[src/rtl/hazard_pkg.sv]
// hazard_pkg: shared definitions for the pipeline hazard/forwarding controller.
//   FWD_RF/FWD_EX/FWD_MEM/FWD_WB : forwarding select encodings
//   state_t                     : hazard FSM states (RUN, STALL)
//   REG_PC                      : register number that is always read from the PC path
//   reg_match()                 : operand-vs-stage match rule
package hazard_pkg;

  localparam logic [1:0] FWD_RF  = 2'b00;
  localparam logic [1:0] FWD_EX  = 2'b01;
  localparam logic [1:0] FWD_MEM = 2'b10;
  localparam logic [1:0] FWD_WB  = 2'b11;

  localparam logic [3:0] REG_PC = 4'd15;

  typedef enum logic {
    RUN   = 1'b0,
    STALL = 1'b1
  } state_t;

  // Operand matches a stage only if it is read, the stage writes, the numbers
  // agree and the register is not the PC.
  function automatic logic reg_match(input logic       use_src,
                                     input logic       stage_en,
                                     input logic [3:0] src,
                                     input logic [3:0] stage_rd);
    return use_src && stage_en && (src == stage_rd) && (src != REG_PC);
  endfunction

endpackage

[src/rtl/hazard_fwd_sel.sv]
// hazard_fwd_sel: per-operand stage match and forwarding select.
//   src, use_src            : ID-stage operand register number and read flag
//   ex_/mem_/wb_rd, *_rf_en : stage destination registers and write enables
//   sel                     : youngest matching stage (EX > MEM > WB), else FWD_RF
//   match_ex/mem/wb         : raw per-stage match bits
module hazard_fwd_sel
  import hazard_pkg::*;
#(
  parameter int unsigned FWD_W = 2
) (
  input  logic [3:0]       src,
  input  logic             use_src,
  input  logic [3:0]       ex_rd,
  input  logic             ex_rf_en,
  input  logic [3:0]       mem_rd,
  input  logic             mem_rf_en,
  input  logic [3:0]       wb_rd,
  input  logic             wb_rf_en,
  output logic [FWD_W-1:0] sel,
  output logic             match_ex,
  output logic             match_mem,
  output logic             match_wb
);

  assign match_ex  = reg_match(use_src, ex_rf_en,  src, ex_rd);
  assign match_mem = reg_match(use_src, mem_rf_en, src, mem_rd);
  assign match_wb  = reg_match(use_src, wb_rf_en,  src, wb_rd);

  always_comb begin
    sel = FWD_W'(FWD_RF);
    if (match_ex)       sel = FWD_W'(FWD_EX);
    else if (match_mem) sel = FWD_W'(FWD_MEM);
    else if (match_wb)  sel = FWD_W'(FWD_WB);
  end

endmodule

[src/rtl/hazard_unit.sv]
// hazard_unit: pipeline hazard and forwarding controller for the five-stage core.
//   Config macro HAZARD_FWD_EN: when defined, forwarding is active and only
//   load-use hazards stall (1 cycle); otherwise fwd_* are 00 and any EX/MEM/WB
//   match stalls for 3/2/1 cycles.
// Ports:
//   clk, reset_n (sync, active low)
//   id_rn/id_rm/id_rd + id_use_*    : ID-stage source operands
//   ex_rd/ex_rf_en/ex_load          : EX-stage destination
//   mem_rd/mem_rf_en, wb_rd/wb_rf_en: MEM/WB-stage destinations
//   branch_taken                    : taken branch resolved in EX
//   cu_sel, pc_en, ifid_en, ifid_clr: pipeline control (combinational)
//   fwd_rn/fwd_rm/fwd_rd            : forwarding selects (combinational)
//   stall_cnt, flush_cnt            : saturating event counters (registered)
module hazard_unit
  import hazard_pkg::*;
#(
  parameter int unsigned FWD_W = 2,
  parameter int unsigned CNT_W = 16
) (
  input  logic             clk,
  input  logic             reset_n,
  input  logic [3:0]       id_rn,
  input  logic [3:0]       id_rm,
  input  logic [3:0]       id_rd,
  input  logic             id_use_rn,
  input  logic             id_use_rm,
  input  logic             id_use_rd,
  input  logic [3:0]       ex_rd,
  input  logic             ex_rf_en,
  input  logic             ex_load,
  input  logic [3:0]       mem_rd,
  input  logic             mem_rf_en,
  input  logic [3:0]       wb_rd,
  input  logic             wb_rf_en,
  input  logic             branch_taken,
  output logic             cu_sel,
  output logic             pc_en,
  output logic             ifid_en,
  output logic             ifid_clr,
  output logic [FWD_W-1:0] fwd_rn,
  output logic [FWD_W-1:0] fwd_rm,
  output logic [FWD_W-1:0] fwd_rd,
  output logic [CNT_W-1:0] stall_cnt,
  output logic [CNT_W-1:0] flush_cnt
);

  logic [FWD_W-1:0] sel_rn, sel_rm, sel_rd;
  logic [2:0]       m_ex, m_mem, m_wb;
  logic             any_ex, any_mem, any_wb;
  logic             hazard;
  logic [1:0]       stall_len;
  state_t           state_q, state_d;
  logic [1:0]       rem_q, rem_d;

  hazard_fwd_sel #(.FWD_W(FWD_W)) u_sel_rn (
    .src(id_rn), .use_src(id_use_rn),
    .ex_rd(ex_rd), .ex_rf_en(ex_rf_en),
    .mem_rd(mem_rd), .mem_rf_en(mem_rf_en),
    .wb_rd(wb_rd), .wb_rf_en(wb_rf_en),
    .sel(sel_rn), .match_ex(m_ex[0]), .match_mem(m_mem[0]), .match_wb(m_wb[0])
  );

  hazard_fwd_sel #(.FWD_W(FWD_W)) u_sel_rm (
    .src(id_rm), .use_src(id_use_rm),
    .ex_rd(ex_rd), .ex_rf_en(ex_rf_en),
    .mem_rd(mem_rd), .mem_rf_en(mem_rf_en),
    .wb_rd(wb_rd), .wb_rf_en(wb_rf_en),
    .sel(sel_rm), .match_ex(m_ex[1]), .match_mem(m_mem[1]), .match_wb(m_wb[1])
  );

  hazard_fwd_sel #(.FWD_W(FWD_W)) u_sel_rd (
    .src(id_rd), .use_src(id_use_rd),
    .ex_rd(ex_rd), .ex_rf_en(ex_rf_en),
    .mem_rd(mem_rd), .mem_rf_en(mem_rf_en),
    .wb_rd(wb_rd), .wb_rf_en(wb_rf_en),
    .sel(sel_rd), .match_ex(m_ex[2]), .match_mem(m_mem[2]), .match_wb(m_wb[2])
  );

  assign any_ex  = |m_ex;
  assign any_mem = |m_mem;
  assign any_wb  = |m_wb;

`ifdef HAZARD_FWD_EN
  assign hazard    = ex_load & any_ex;
  assign stall_len = 2'd1;

  logic unused_match;
  assign unused_match = any_mem | any_wb;

  always_comb begin
    fwd_rn = '0;
    fwd_rm = '0;
    fwd_rd = '0;
    if (reset_n) begin
      fwd_rn = sel_rn;
      fwd_rm = sel_rm;
      fwd_rd = sel_rd;
    end
  end
`else
  assign hazard    = any_ex | any_mem | any_wb;
  assign stall_len = any_ex ? 2'd3 : (any_mem ? 2'd2 : 2'd1);

  logic unused_fwd;
  assign unused_fwd = ^{sel_rn, sel_rm, sel_rd, ex_load};

  always_comb begin
    fwd_rn = '0;
    fwd_rm = '0;
    fwd_rd = '0;
  end
`endif

  // State register
  always_ff @(posedge clk) begin
    if (!reset_n) begin
      state_q <= RUN;
      rem_q   <= '0;
    end else begin
      state_q <= state_d;
      rem_q   <= rem_d;
    end
  end

  // Next state. The hazard cycle itself is the first stall cycle, so STALL
  // holds the remaining len-1 cycles; a 1-cycle stall never leaves RUN.
  always_comb begin
    state_d = state_q;
    rem_d   = rem_q;
    case (state_q)
      RUN: begin
        if (hazard && !branch_taken && (stall_len > 2'd1)) begin
          state_d = STALL;
          rem_d   = stall_len - 2'd1;
        end
      end
      STALL: begin
        if (branch_taken || (rem_q <= 2'd1)) begin
          state_d = RUN;
          rem_d   = '0;
        end else begin
          rem_d = rem_q - 2'd1;
        end
      end
      default: begin
        state_d = RUN;
        rem_d   = '0;
      end
    endcase
  end

  // Outputs
  always_comb begin
    cu_sel   = 1'b1;
    pc_en    = 1'b1;
    ifid_en  = 1'b1;
    ifid_clr = 1'b0;
    if (!reset_n) begin
      cu_sel   = 1'b0;
      pc_en    = 1'b0;
      ifid_en  = 1'b0;
      ifid_clr = 1'b1;
    end else if (branch_taken) begin
      cu_sel   = 1'b0;
      ifid_clr = 1'b1;
    end else if ((state_q == STALL) || hazard) begin
      cu_sel  = 1'b0;
      pc_en   = 1'b0;
      ifid_en = 1'b0;
    end
  end

  // Event counters
  always_ff @(posedge clk) begin
    if (!reset_n) begin
      stall_cnt <= '0;
      flush_cnt <= '0;
    end else begin
      if (!pc_en && !(&stall_cnt))
        stall_cnt <= stall_cnt + CNT_W'(1);
      if (branch_taken && !(&flush_cnt))
        flush_cnt <= flush_cnt + CNT_W'(1);
    end
  end

endmodule
[config.mk]
export PLATFORM = ihp-sg13g2
export DESIGN_NAME = hazard_unit
export DESIGN_NICKNAME = d
export VERILOG_FILES = /design/src/rtl/hazard_pkg.sv /design/src/rtl/hazard_fwd_sel.sv /design/src/rtl/hazard_unit.sv
export SDC_FILE = /design/constraint.sdc
export NUM_CORES = 1
export LEC_CHECK = 0
export ABC_AREA = 1
export BUFFER_PORTS_ARGS = -buffer_cell sg13g2_buf_1
export CORE_MARGIN = 20
export CORE_UTILIZATION = 46
export DETAILED_ROUTE_END_ITERATION = 16
export PLACE_DENSITY_LB_ADDON = 0.08
export SKIP_CTS_REPAIR_TIMING = 1
export SYNTH_ARGS = -nofsm -noshare
export SYNTH_HDL_FRONTEND = slang
export SYNTH_HIERARCHICAL = 1
export SYNTH_SLANG_ARGS = --single-unit
[constraint.sdc]
create_clock -name clk -period 1.7 [get_ports clk]
set_clock_uncertainty 0.1 [all_clocks]
set_input_delay 0.17 -clock clk [delete_from_list [all_inputs] [get_ports clk]]
set_output_delay 0.17 -clock clk [all_outputs]
set_load 0.01 [all_outputs]
==> impl_metrics.ini, run 1 <==
[outcome]
status = finished, violations left
violations = setup timing

[place]
placedCellCount = 535
place.gp.congestion = 0.498
port_buffers = 68
hpwlAfterDp_um = 8880

[worst_setup_path]
crit_buf_inv = 14
cp-end-kind = flip-flop
crit_path_cell_trace = nand2_2 -> nor2_2 -> nand2_2 -> buf_1 -> buf_1 -> buf_1 -> buf_1 -> buf_1 -> buf_1 -> buf_1 -> buf_1 -> buf_1 -> buf_1 -> buf_1 -> buf_1 -> buf_1 -> buf_1 -> nor2_1 -> a21oi_1 -> nor2_1
crit_cells = 20
crit_required_ps = 1710
startpoint_type = flip-flop
worstReg2RegStart = flush_cnt[0]
crit_end = flush_cnt[4]
crit_slowest_cell = dfrbpq_2
critical_path_class = flip-flop to flip-flop
regToRegEndpoint = flush_cnt[4]
critPathMaxStageDelay_ps = 190
crit_top_cell = buf_1
crit_family = buffers and inverters
worstRegToRegCells = 20
critPathLaunch = flush_cnt[0]
cp_max_fo = 2
cp.arrival_ps = 1800
ff2ff_setup_slack_ps = -90

[pwr]
power.share.sequential_pct = 63.0
comb_power_share_pct = 14.8
irDropWorstVdd_uv = 5030
swShare_pct = 20.1
pwr_density_cell_nw_per_um2 = 279
total_power_mw = 1.81
p_leak_nw = 242
switchingPower_mw = 0.363
p_int_mw = 1.45
clockPowerShare_pct = 22.3

[sta]
layout_setup_ws_ps = -90.9
slew_viol_final = 0
finalSetupViolations = 1
slew_headroom_pct = 90.8
layout_min_cycle_time_ps = 1790
fin_tns_setup_ps = -90.9
max_freq_mhz = 558
period_share_pct = 105
drv_fanout = 0
rsz0062_at_grt = yes
hold_viol = 0
worstMarginPinSlew_ps = 232

[floorplan]
die_h_um = 143
num_rows = 26
initial_core_util_pct = 48.4
dieArea_um2 = 20400
ios = 76
core_um2 = 10000
n_tap_cell = 0
dieWidth_um = 143

[synth]
syn_inst = 384
yosys_warnings = 6
syn-cell-area_um2 = 4870
avgSynthCellArea_um2 = 12.7

[clock_network]
clock_latency_ps = 230
cts_tree = built
cts.clk_slew.worst_paths_ps = 40
htreeDepth = 3
cts_sinks = 35
cts-buffers-inserted = 9
ctsLongestPathBuffers = 2
cts-root-buf = buf_4

[final_layout]
area_delta_synth_final_pct = 33.2
layout.cells.non_filler = 576
fillers = 590
diodes = 0
drive_above_1_share_pct = 18.4
nNetsFinal = 607

[global_route]
grt_pass1_wl_um = 16700
antenna_found_initial = 0
grt_max_degree = 9
grt_remaining_overflow = 0
grt_util_all_layers_pct = 7.40
grt_pass1_vias = 2773

[drt]
wl_per_cell_um = 19.6
initialDrtViolationCount = 122
remaining_drc_errors = 0
vias = 2820
first_pass_iters = 4
routed_wl_um = 11300
via_per_inst = 4.90
ant_nets = 0

[flow_run]
drv_cap = 0

[worst_hold_path]
hold_class = primary input to flip-flop
-- layout make-up --
cell class | instances | area (um2) | share of cell area (%)
inverters | 44 | 252 | 3.89
clock inverters | 5 | 27.2 | 0.420
flip-flops and latches | 35 | 1730 | 26.6
multi-input cells | 287 | 2830 | 43.7
tie cells | 41 | 298 | 4.59
repair buffers | 155 | 1220 | 18.8
clock buffers | 9 | 131 | 2.02
-- layer usage --
metal / share of wire (%) / global-route usage, % / wire length (um) / vias up
Metal5: 0 / 0 / 0 / -
Metal3: 39 / 10.7 / 4420 / 42
Metal1: - / - / - / 1566
Metal2: 59 / 20.0 / 6680 / 1212
Metal4: 1.7 / 0.0464 / 195 / 0
-- metrics by stage --
step	utilization [%]	worst slack (ps)	instance area (um2)	hold WS, ps
after floorplan	-	87.8	5150	189
after global placement	58.9	-95.2	5910	189
after detailed placement	58.9	-134	5910	193
after CTS	60.4	-61.1	6070	105
after global routing	64.5	-181	6480	122
final	64.5	-90.9	6480	132
-- power by group through the flow --
stage | Combinational, mW | Sequential (mW) | Clock, mW
2_1_floorplan | 0.147 | 1.15 | 0
3_3_place_gp | 0.246 | 1.15 | 0
3_5_place_dp | 0.252 | 1.15 | 0
4_1_cts | 0.253 | 1.14 | 0.416
5_1_grt | 0.302 | 1.14 | 0.450
6_report | 0.267 | 1.14 | 0.403
-- registers in the layout, indices dropped and copies added, names as in the netlist --
register and count:
rem_q 2, flush_cnt 16, stall_cnt 16, state_q 1
-- worst register-to-register path: stages, from the launching register on --
cell      delay, ps
dfrbpq_2        190
nand2_2          70
nor2_2           80
nand2_2          70
buf_1            80
buf_1            70
buf_1            70
buf_1            60
buf_1            70
buf_1            80
buf_1            80
buf_1            80
buf_1            60
buf_1            60
buf_1            70
buf_1            70
buf_1            60
buf_1            60
nor2_1           50
a21oi_1          70
nor2_1           60
-- how the worst min path moves through the flow --
stage / to / startpoint / depth (start not counted)
after floorplan: rem_q[1] / rem_q[1] / 2
after global placement: stall_cnt[6] / stall_cnt[6] / 2
after detailed placement: flush_cnt[4] / flush_cnt[4] / 2
after CTS: flush_cnt[10] / branch_taken / 3
after global routing: flush_cnt[2] / branch_taken / 3
final: flush_cnt[2] / branch_taken / 3
-- cells in the final DEF (no fill, tap or decap), types with 10 or more instances in the layout --
cell type	n
nor2b_1	11
tiehi	35
buf_4	12
xor2_1	21
o21ai_1	10
nand2_1	60
nand2_2	31
buf_2	12
inv_1	46
xnor2_1	11
nand2b_1	11
nor2_2	17
a21oi_2	11
buf_1	137
nand3_1	25
nor2_1	36
a21oi_1	18
dfrbpq_1	29
Note: power is estimated with default switching activity, not from simulation.
==> run 2: changes to the inputs <==
--- a/config.mk
+++ b/config.mk
@@ -5,10 +5,11 @@
 export SDC_FILE = /design/constraint.sdc
 export NUM_CORES = 1
 export LEC_CHECK = 0
-export ABC_AREA = 1
 export BUFFER_PORTS_ARGS = -buffer_cell sg13g2_buf_1
+export CAP_MARGIN = 40
 export CORE_MARGIN = 20
 export CORE_UTILIZATION = 46
+export CTS_CLUSTER_DIAMETER = 50
 export DETAILED_ROUTE_END_ITERATION = 16
 export PLACE_DENSITY_LB_ADDON = 0.08
 export SKIP_CTS_REPAIR_TIMING = 1
==> impl_metrics.ini, run 2 <==
[final_layout]
utilization_pct = 60.9
mostFrequentLayoutCell = buf_1
diodes = 0
drive_above_1_share_pct = 6.40
nNetsFinal = 484
area_delta_synth_final_pct = 23.5
top_regs = flush_cnt x16, stall_cnt x16, rem_q x2
layout.cells.non_filler = 453
layout_common_cells = buf_1 (95), dfrbpq_1 (35), tiehi (35)

[worst_hold_path]
hold_class = primary input to flip-flop
min-delay-start = reset_n
hold_depth = 3
holdPathEnd = state_q

[clock_network]
cts.clk_slew.worst_paths_ps = 50
cts-buffers-inserted = 9
cts-root-buf = buf_4
htreeDepth = 3
clock_latency_ps = 230
cts_tree = built
cts_sinks = 35
ctsLongestPathBuffers = 2

[sta]
period_share_pct = 93.3
hold_viol = 0
rsz0062_at_grt = no
slew_viol_final = 0
layout_min_cycle_time_ps = 1590
finalSetupViolations = 0
max_freq_mhz = 630
slew_headroom_pct = 88.1
holdWs_ps = 128
worstMarginPinSlew_ps = 297
fin_tns_setup_ps = 0
drv_fanout = 0

[worst_setup_path]
cp.arrival_ps = 1320
regToRegEndpoint = stall_cnt[6]
worstReg2RegStart = stall_cnt[1]
crit_top_cell = buf_1
crit_required_ps = 1430
startpoint_type = primary input
worstRegToRegCells = 4
critical_path_class = primary input to primary output
crit_path_cell_trace = buf_1 -> nand4_1 -> and2_2 -> nand4_1 -> inv_1 -> nor3_2 -> buf_1 -> and2_1 -> and4_1 -> buf_1
crit_slowest_cell = and4_1
cp-end-kind = primary output
critPathMaxStageDelay_ps = 180
ff2ff_setup_slack_ps = 320
cp_max_fo = 4

[floorplan]
core_um2 = 9480
ios = 76
num_rows = 25
dieArea_um2 = 19800
die_h_um = 141
initial_core_util_pct = 49.3
n_tap_cell = 0
dieWidth_um = 141

[pwr]
swShare_pct = 20.6
switchingPower_mw = 0.380
total_power_mw = 1.85
comb_power_share_pct = 13.3
pwr_density_cell_nw_per_um2 = 320
irDropWorstVdd_uv = 7230
clockPowerShare_pct = 22.4
power.share.sequential_pct = 64.3
p_leak_nw = 251
p_int_mw = 1.47

[synth]
syn_inst = 318
yosys_warnings = 6
syn-cell-area_um2 = 4670
avgSynthCellArea_um2 = 14.7

[global_route]
grt_remaining_overflow = 0
grt_max_degree = 9
grt_util_all_layers_pct = 6.91
grt_pass1_wl_um = 15400
antenna_found_initial = 0
grt_pass1_vias = 2553

[place]
placedCellCount = 438
place.gp.congestion = 0.535
port_buffers = 68
hpwlAfterDp_um = 7850

[flow_run]
drv_cap = 0

[drt]
remaining_drc_errors = 0
wl_per_cell_um = 21.1
via_per_inst = 5.45
routed_wl_um = 9570
first_pass_iters = 4
vias = 2468
ant_nets = 0
initialDrtViolationCount = 116

[outcome]
status = complete, no violations
-- run 2: cell type report --
type	instances	area [um2]
Clock inverter	5	27.2
Tie cell	41	298
Multi-Input combinational cell	240	2690
Sequential cell	35	1710
Fill cell	540	3710
Inverter	22	120
Timing Repair Buffer	101	787
Clock buffer	9	131
-- run 2: worst max-delay path: cells and delay by family --
kind / cells / cell delay (ps)
simple gates: 6 / 770
buf+inv: 4 / 370
-- run 2: power by group through the flow --
stage	Sequential (mW)	Combinational [mW]	Clock, mW
after floorplan	1.20	0.140	0
after global placement	1.20	0.238	0
after detailed placement	1.20	0.242	0
after CTS	1.19	0.243	0.428
after global routing	1.19	0.276	0.463
final	1.19	0.246	0.414
-- run 2: per-layer routing --
metal	up-vias	GRT usage [%]	wire (um)	share of wire, %
Metal5	-	0	0	0
Metal3	22	11.5	4480	47
Metal1	1358	-	-	-
Metal2	1088	16.7	5000	52
Metal4	0	0	97	1.0
-- run 2: per-stage QoR --
step           worst slack, ps  area, um2
2_1_floorplan              216       4960
6_report                   114       5770
4_1_cts                   33.5       5750
3_5_place_dp             -29.1       5590
3_3_place_gp             -2.62       5590
5_1_grt                  0.857       5770
-- run 2: worst max path at each step --
stage	start	to	slack, ps	cells after the start
3_5_place_dp	id_rn[1]	stall_cnt[14]	-30	10
5_1_grt	id_rm[1]	cu_sel	0.9	10
3_3_place_gp	id_rn[1]	stall_cnt[1]	-3	11
4_1_cts	id_rn[1]	pc_en	30	11
6_report	id_rm[1]	cu_sel	110	10
2_1_floorplan	id_rn[2]	pc_en	220	10
==> run 3: changes to the inputs <==
--- a/config.mk
+++ b/config.mk
@@ -15,5 +15,4 @@
 export SKIP_CTS_REPAIR_TIMING = 1
 export SYNTH_ARGS = -nofsm -noshare
 export SYNTH_HDL_FRONTEND = slang
-export SYNTH_HIERARCHICAL = 1
 export SYNTH_SLANG_ARGS = --single-unit
==> impl_metrics.ini, run 3 <==
[worst_hold_path]
hold_class = primary input to flip-flop

[synth]
synth_cell_types = 31
ys_ff_latch = 35
synth_top_area_share_pct = 39.4
synth_area_leaders = dfrbpq_1 (39%), xor2_1 (10%), nor2_1 (5.8%), mux2_1 (5.4%), xnor2_1 (5.3%)
ys_seq_area_share_pct = 39.4
yosys_warnings = 1
synth_flop_cell = dfrbpq_1
synth_commonest_cells = dfrbpq_1 (35), nor2_1 (35), xor2_1 (30)
synth_top_area_cell = dfrbpq_1
avgSynthCellArea_um2 = 15.2
syn-cell-area_um2 = 4350
syn_inst = 286

[place]
port_buffers = 68
hpwlAfterDp_um = 7460
place.gp.congestion = 0.591
placedCellCount = 413

[global_route]
grtUsagemetal3_pct = 11.4
grt_max_degree = 9
top_usage_layer = Metal2
grt_remaining_overflow = 0
grt_pass1_wl_um = 14100
grt_use_metal2_pct = 15.0
antenna_found_initial = 0
grt_pass1_vias = 2366
grt_util_all_layers_pct = 6.51
use_metal4_pct = 0.0246

[final_layout]
mostFrequentLayoutCell = buf_1
nNetsFinal = 465
top_regs = flush_cnt x16, stall_cnt x16, rem_q x2
layout_common_cells = buf_1 (95), nor2_1 (35), dfrbpq_1 (35), tiehi (35), xor2_1 (30)
area_delta_synth_final_pct = 26.7
drive_above_1_share_pct = 6.45
diodes = 0
utilization_pct = 60.1
layout.cells.non_filler = 434

[sta]
drv_fanout = 0
slew_headroom_pct = 90.5
layout_min_cycle_time_ps = 1600
worstMarginPinSlew_ps = 239
max_freq_mhz = 624
period_share_pct = 94.3
hold_viol = 0
finalSetupViolations = 0
slew_viol_final = 0
fin_tns_setup_ps = 0

[worst_setup_path]
cp.arrival_ps = 1330
cp-end-kind = primary output
cp_max_fo = 5
critical_path_class = primary input to primary output
startpoint_type = primary input
ff2ff_setup_slack_ps = 230
crit_required_ps = 1430

[drt]
wl_per_cell_um = 20.6
ant_nets = 0
first_pass_iters = 4
via_per_inst = 5.20
remaining_drc_errors = 0
vias = 2258
initialDrtViolationCount = 78
routed_wl_um = 8930

[clock_network]
htreeDepth = 3
cts.clk_slew.worst_paths_ps = 40
cts-root-buf = buf_4
cts_tree = built
clock_latency_ps = 220
cts_sinks = 35
cts-buffers-inserted = 9
ctsLongestPathBuffers = 2

[floorplan]
ios = 76
num_rows = 25
core_um2 = 9160
initial_core_util_pct = 47.4
dieWidth_um = 137
die_h_um = 137
n_tap_cell = 0
dieArea_um2 = 18800

[flow_run]
drv_cap = 0

[pwr]
total_power_mw = 1.73
irDropWorstVdd_uv = 2550
pwr_density_cell_nw_per_um2 = 314
p_leak_nw = 247

[outcome]
status = complete, no violations
run 3: path summary, 6_finish.rpt:
kind | to | startpoint | depth (start not counted)
hold reg to reg | stall_cnt[7] | stall_cnt[7] | 2
hold / removal | rem_q[1] | branch_taken | 4
setup reg to reg | flush_cnt[13] | flush_cnt[2] | 7
setup / recovery | ifid_en | id_rn[2] | 11
run 3: report_power, final:
part	total (mW)	internal [mW]	switching, mW
Combinational	0.201	0.0897	0.111
Clock	0.399	0.203	0.196
Sequential	1.13	1.13	0.00638
Total	1.73	1.42	0.314
run 3: area by class of cell:
class                           count  area (um2)
Clock buffer                        9         131
Tie cell                           41         298
Timing Repair Buffer              109         851
Multi-Input combinational cell    219        2400
Inverter                           16        92.5
Clock inverter                      5        27.2
Sequential cell                    35        1710
Fill cell                         513        3650
run 3: worst max-delay path, stage by stage:
cell     delay [ps]
buf_1            60
buf_1           100
xnor2_1         110
and4_1          100
a22oi_1         110
nand4_1         170
o21ai_1         170
buf_4           150
nand2_2          70
inv_4            40
buf_8            70
run 3: kinds of logic (layout without fill, tap and decap cells):
kind of cell    after synthesis  count (layout)  share of synthesized area, %
xor+xnor                     46              46                          15.4
other cells                   2              41                         0.334
mux                          13              13                          5.43
simple gates                138             138                          29.1
buf+inv                      30             139                          5.38
compound gates               22              22                          4.96
flops                        35              35                          39.4
run 3: metrics by stage:
stage | setup WS, ps | hold WS [ps] | cell area (um2)
2_1_floorplan | 151 | 196 | 4630
3_3_place_gp | 12.1 | 191 | 5240
3_5_place_dp | 5.24 | 201 | 5240
4_1_cts | 26.3 | 190 | 5390
5_1_grt | -16.3 | 206 | 5510
6_report | 96.2 | 195 | 5510
run 3: routing by layer:
| layer | part of all wire, % | wire [um] |
|---|---|---|
| Metal3 | 49 | 4340 |
| Metal4 | 1.3 | 117 |
| Metal2 | 50 | 4480 |
| Metal5 | 0 | 0 |
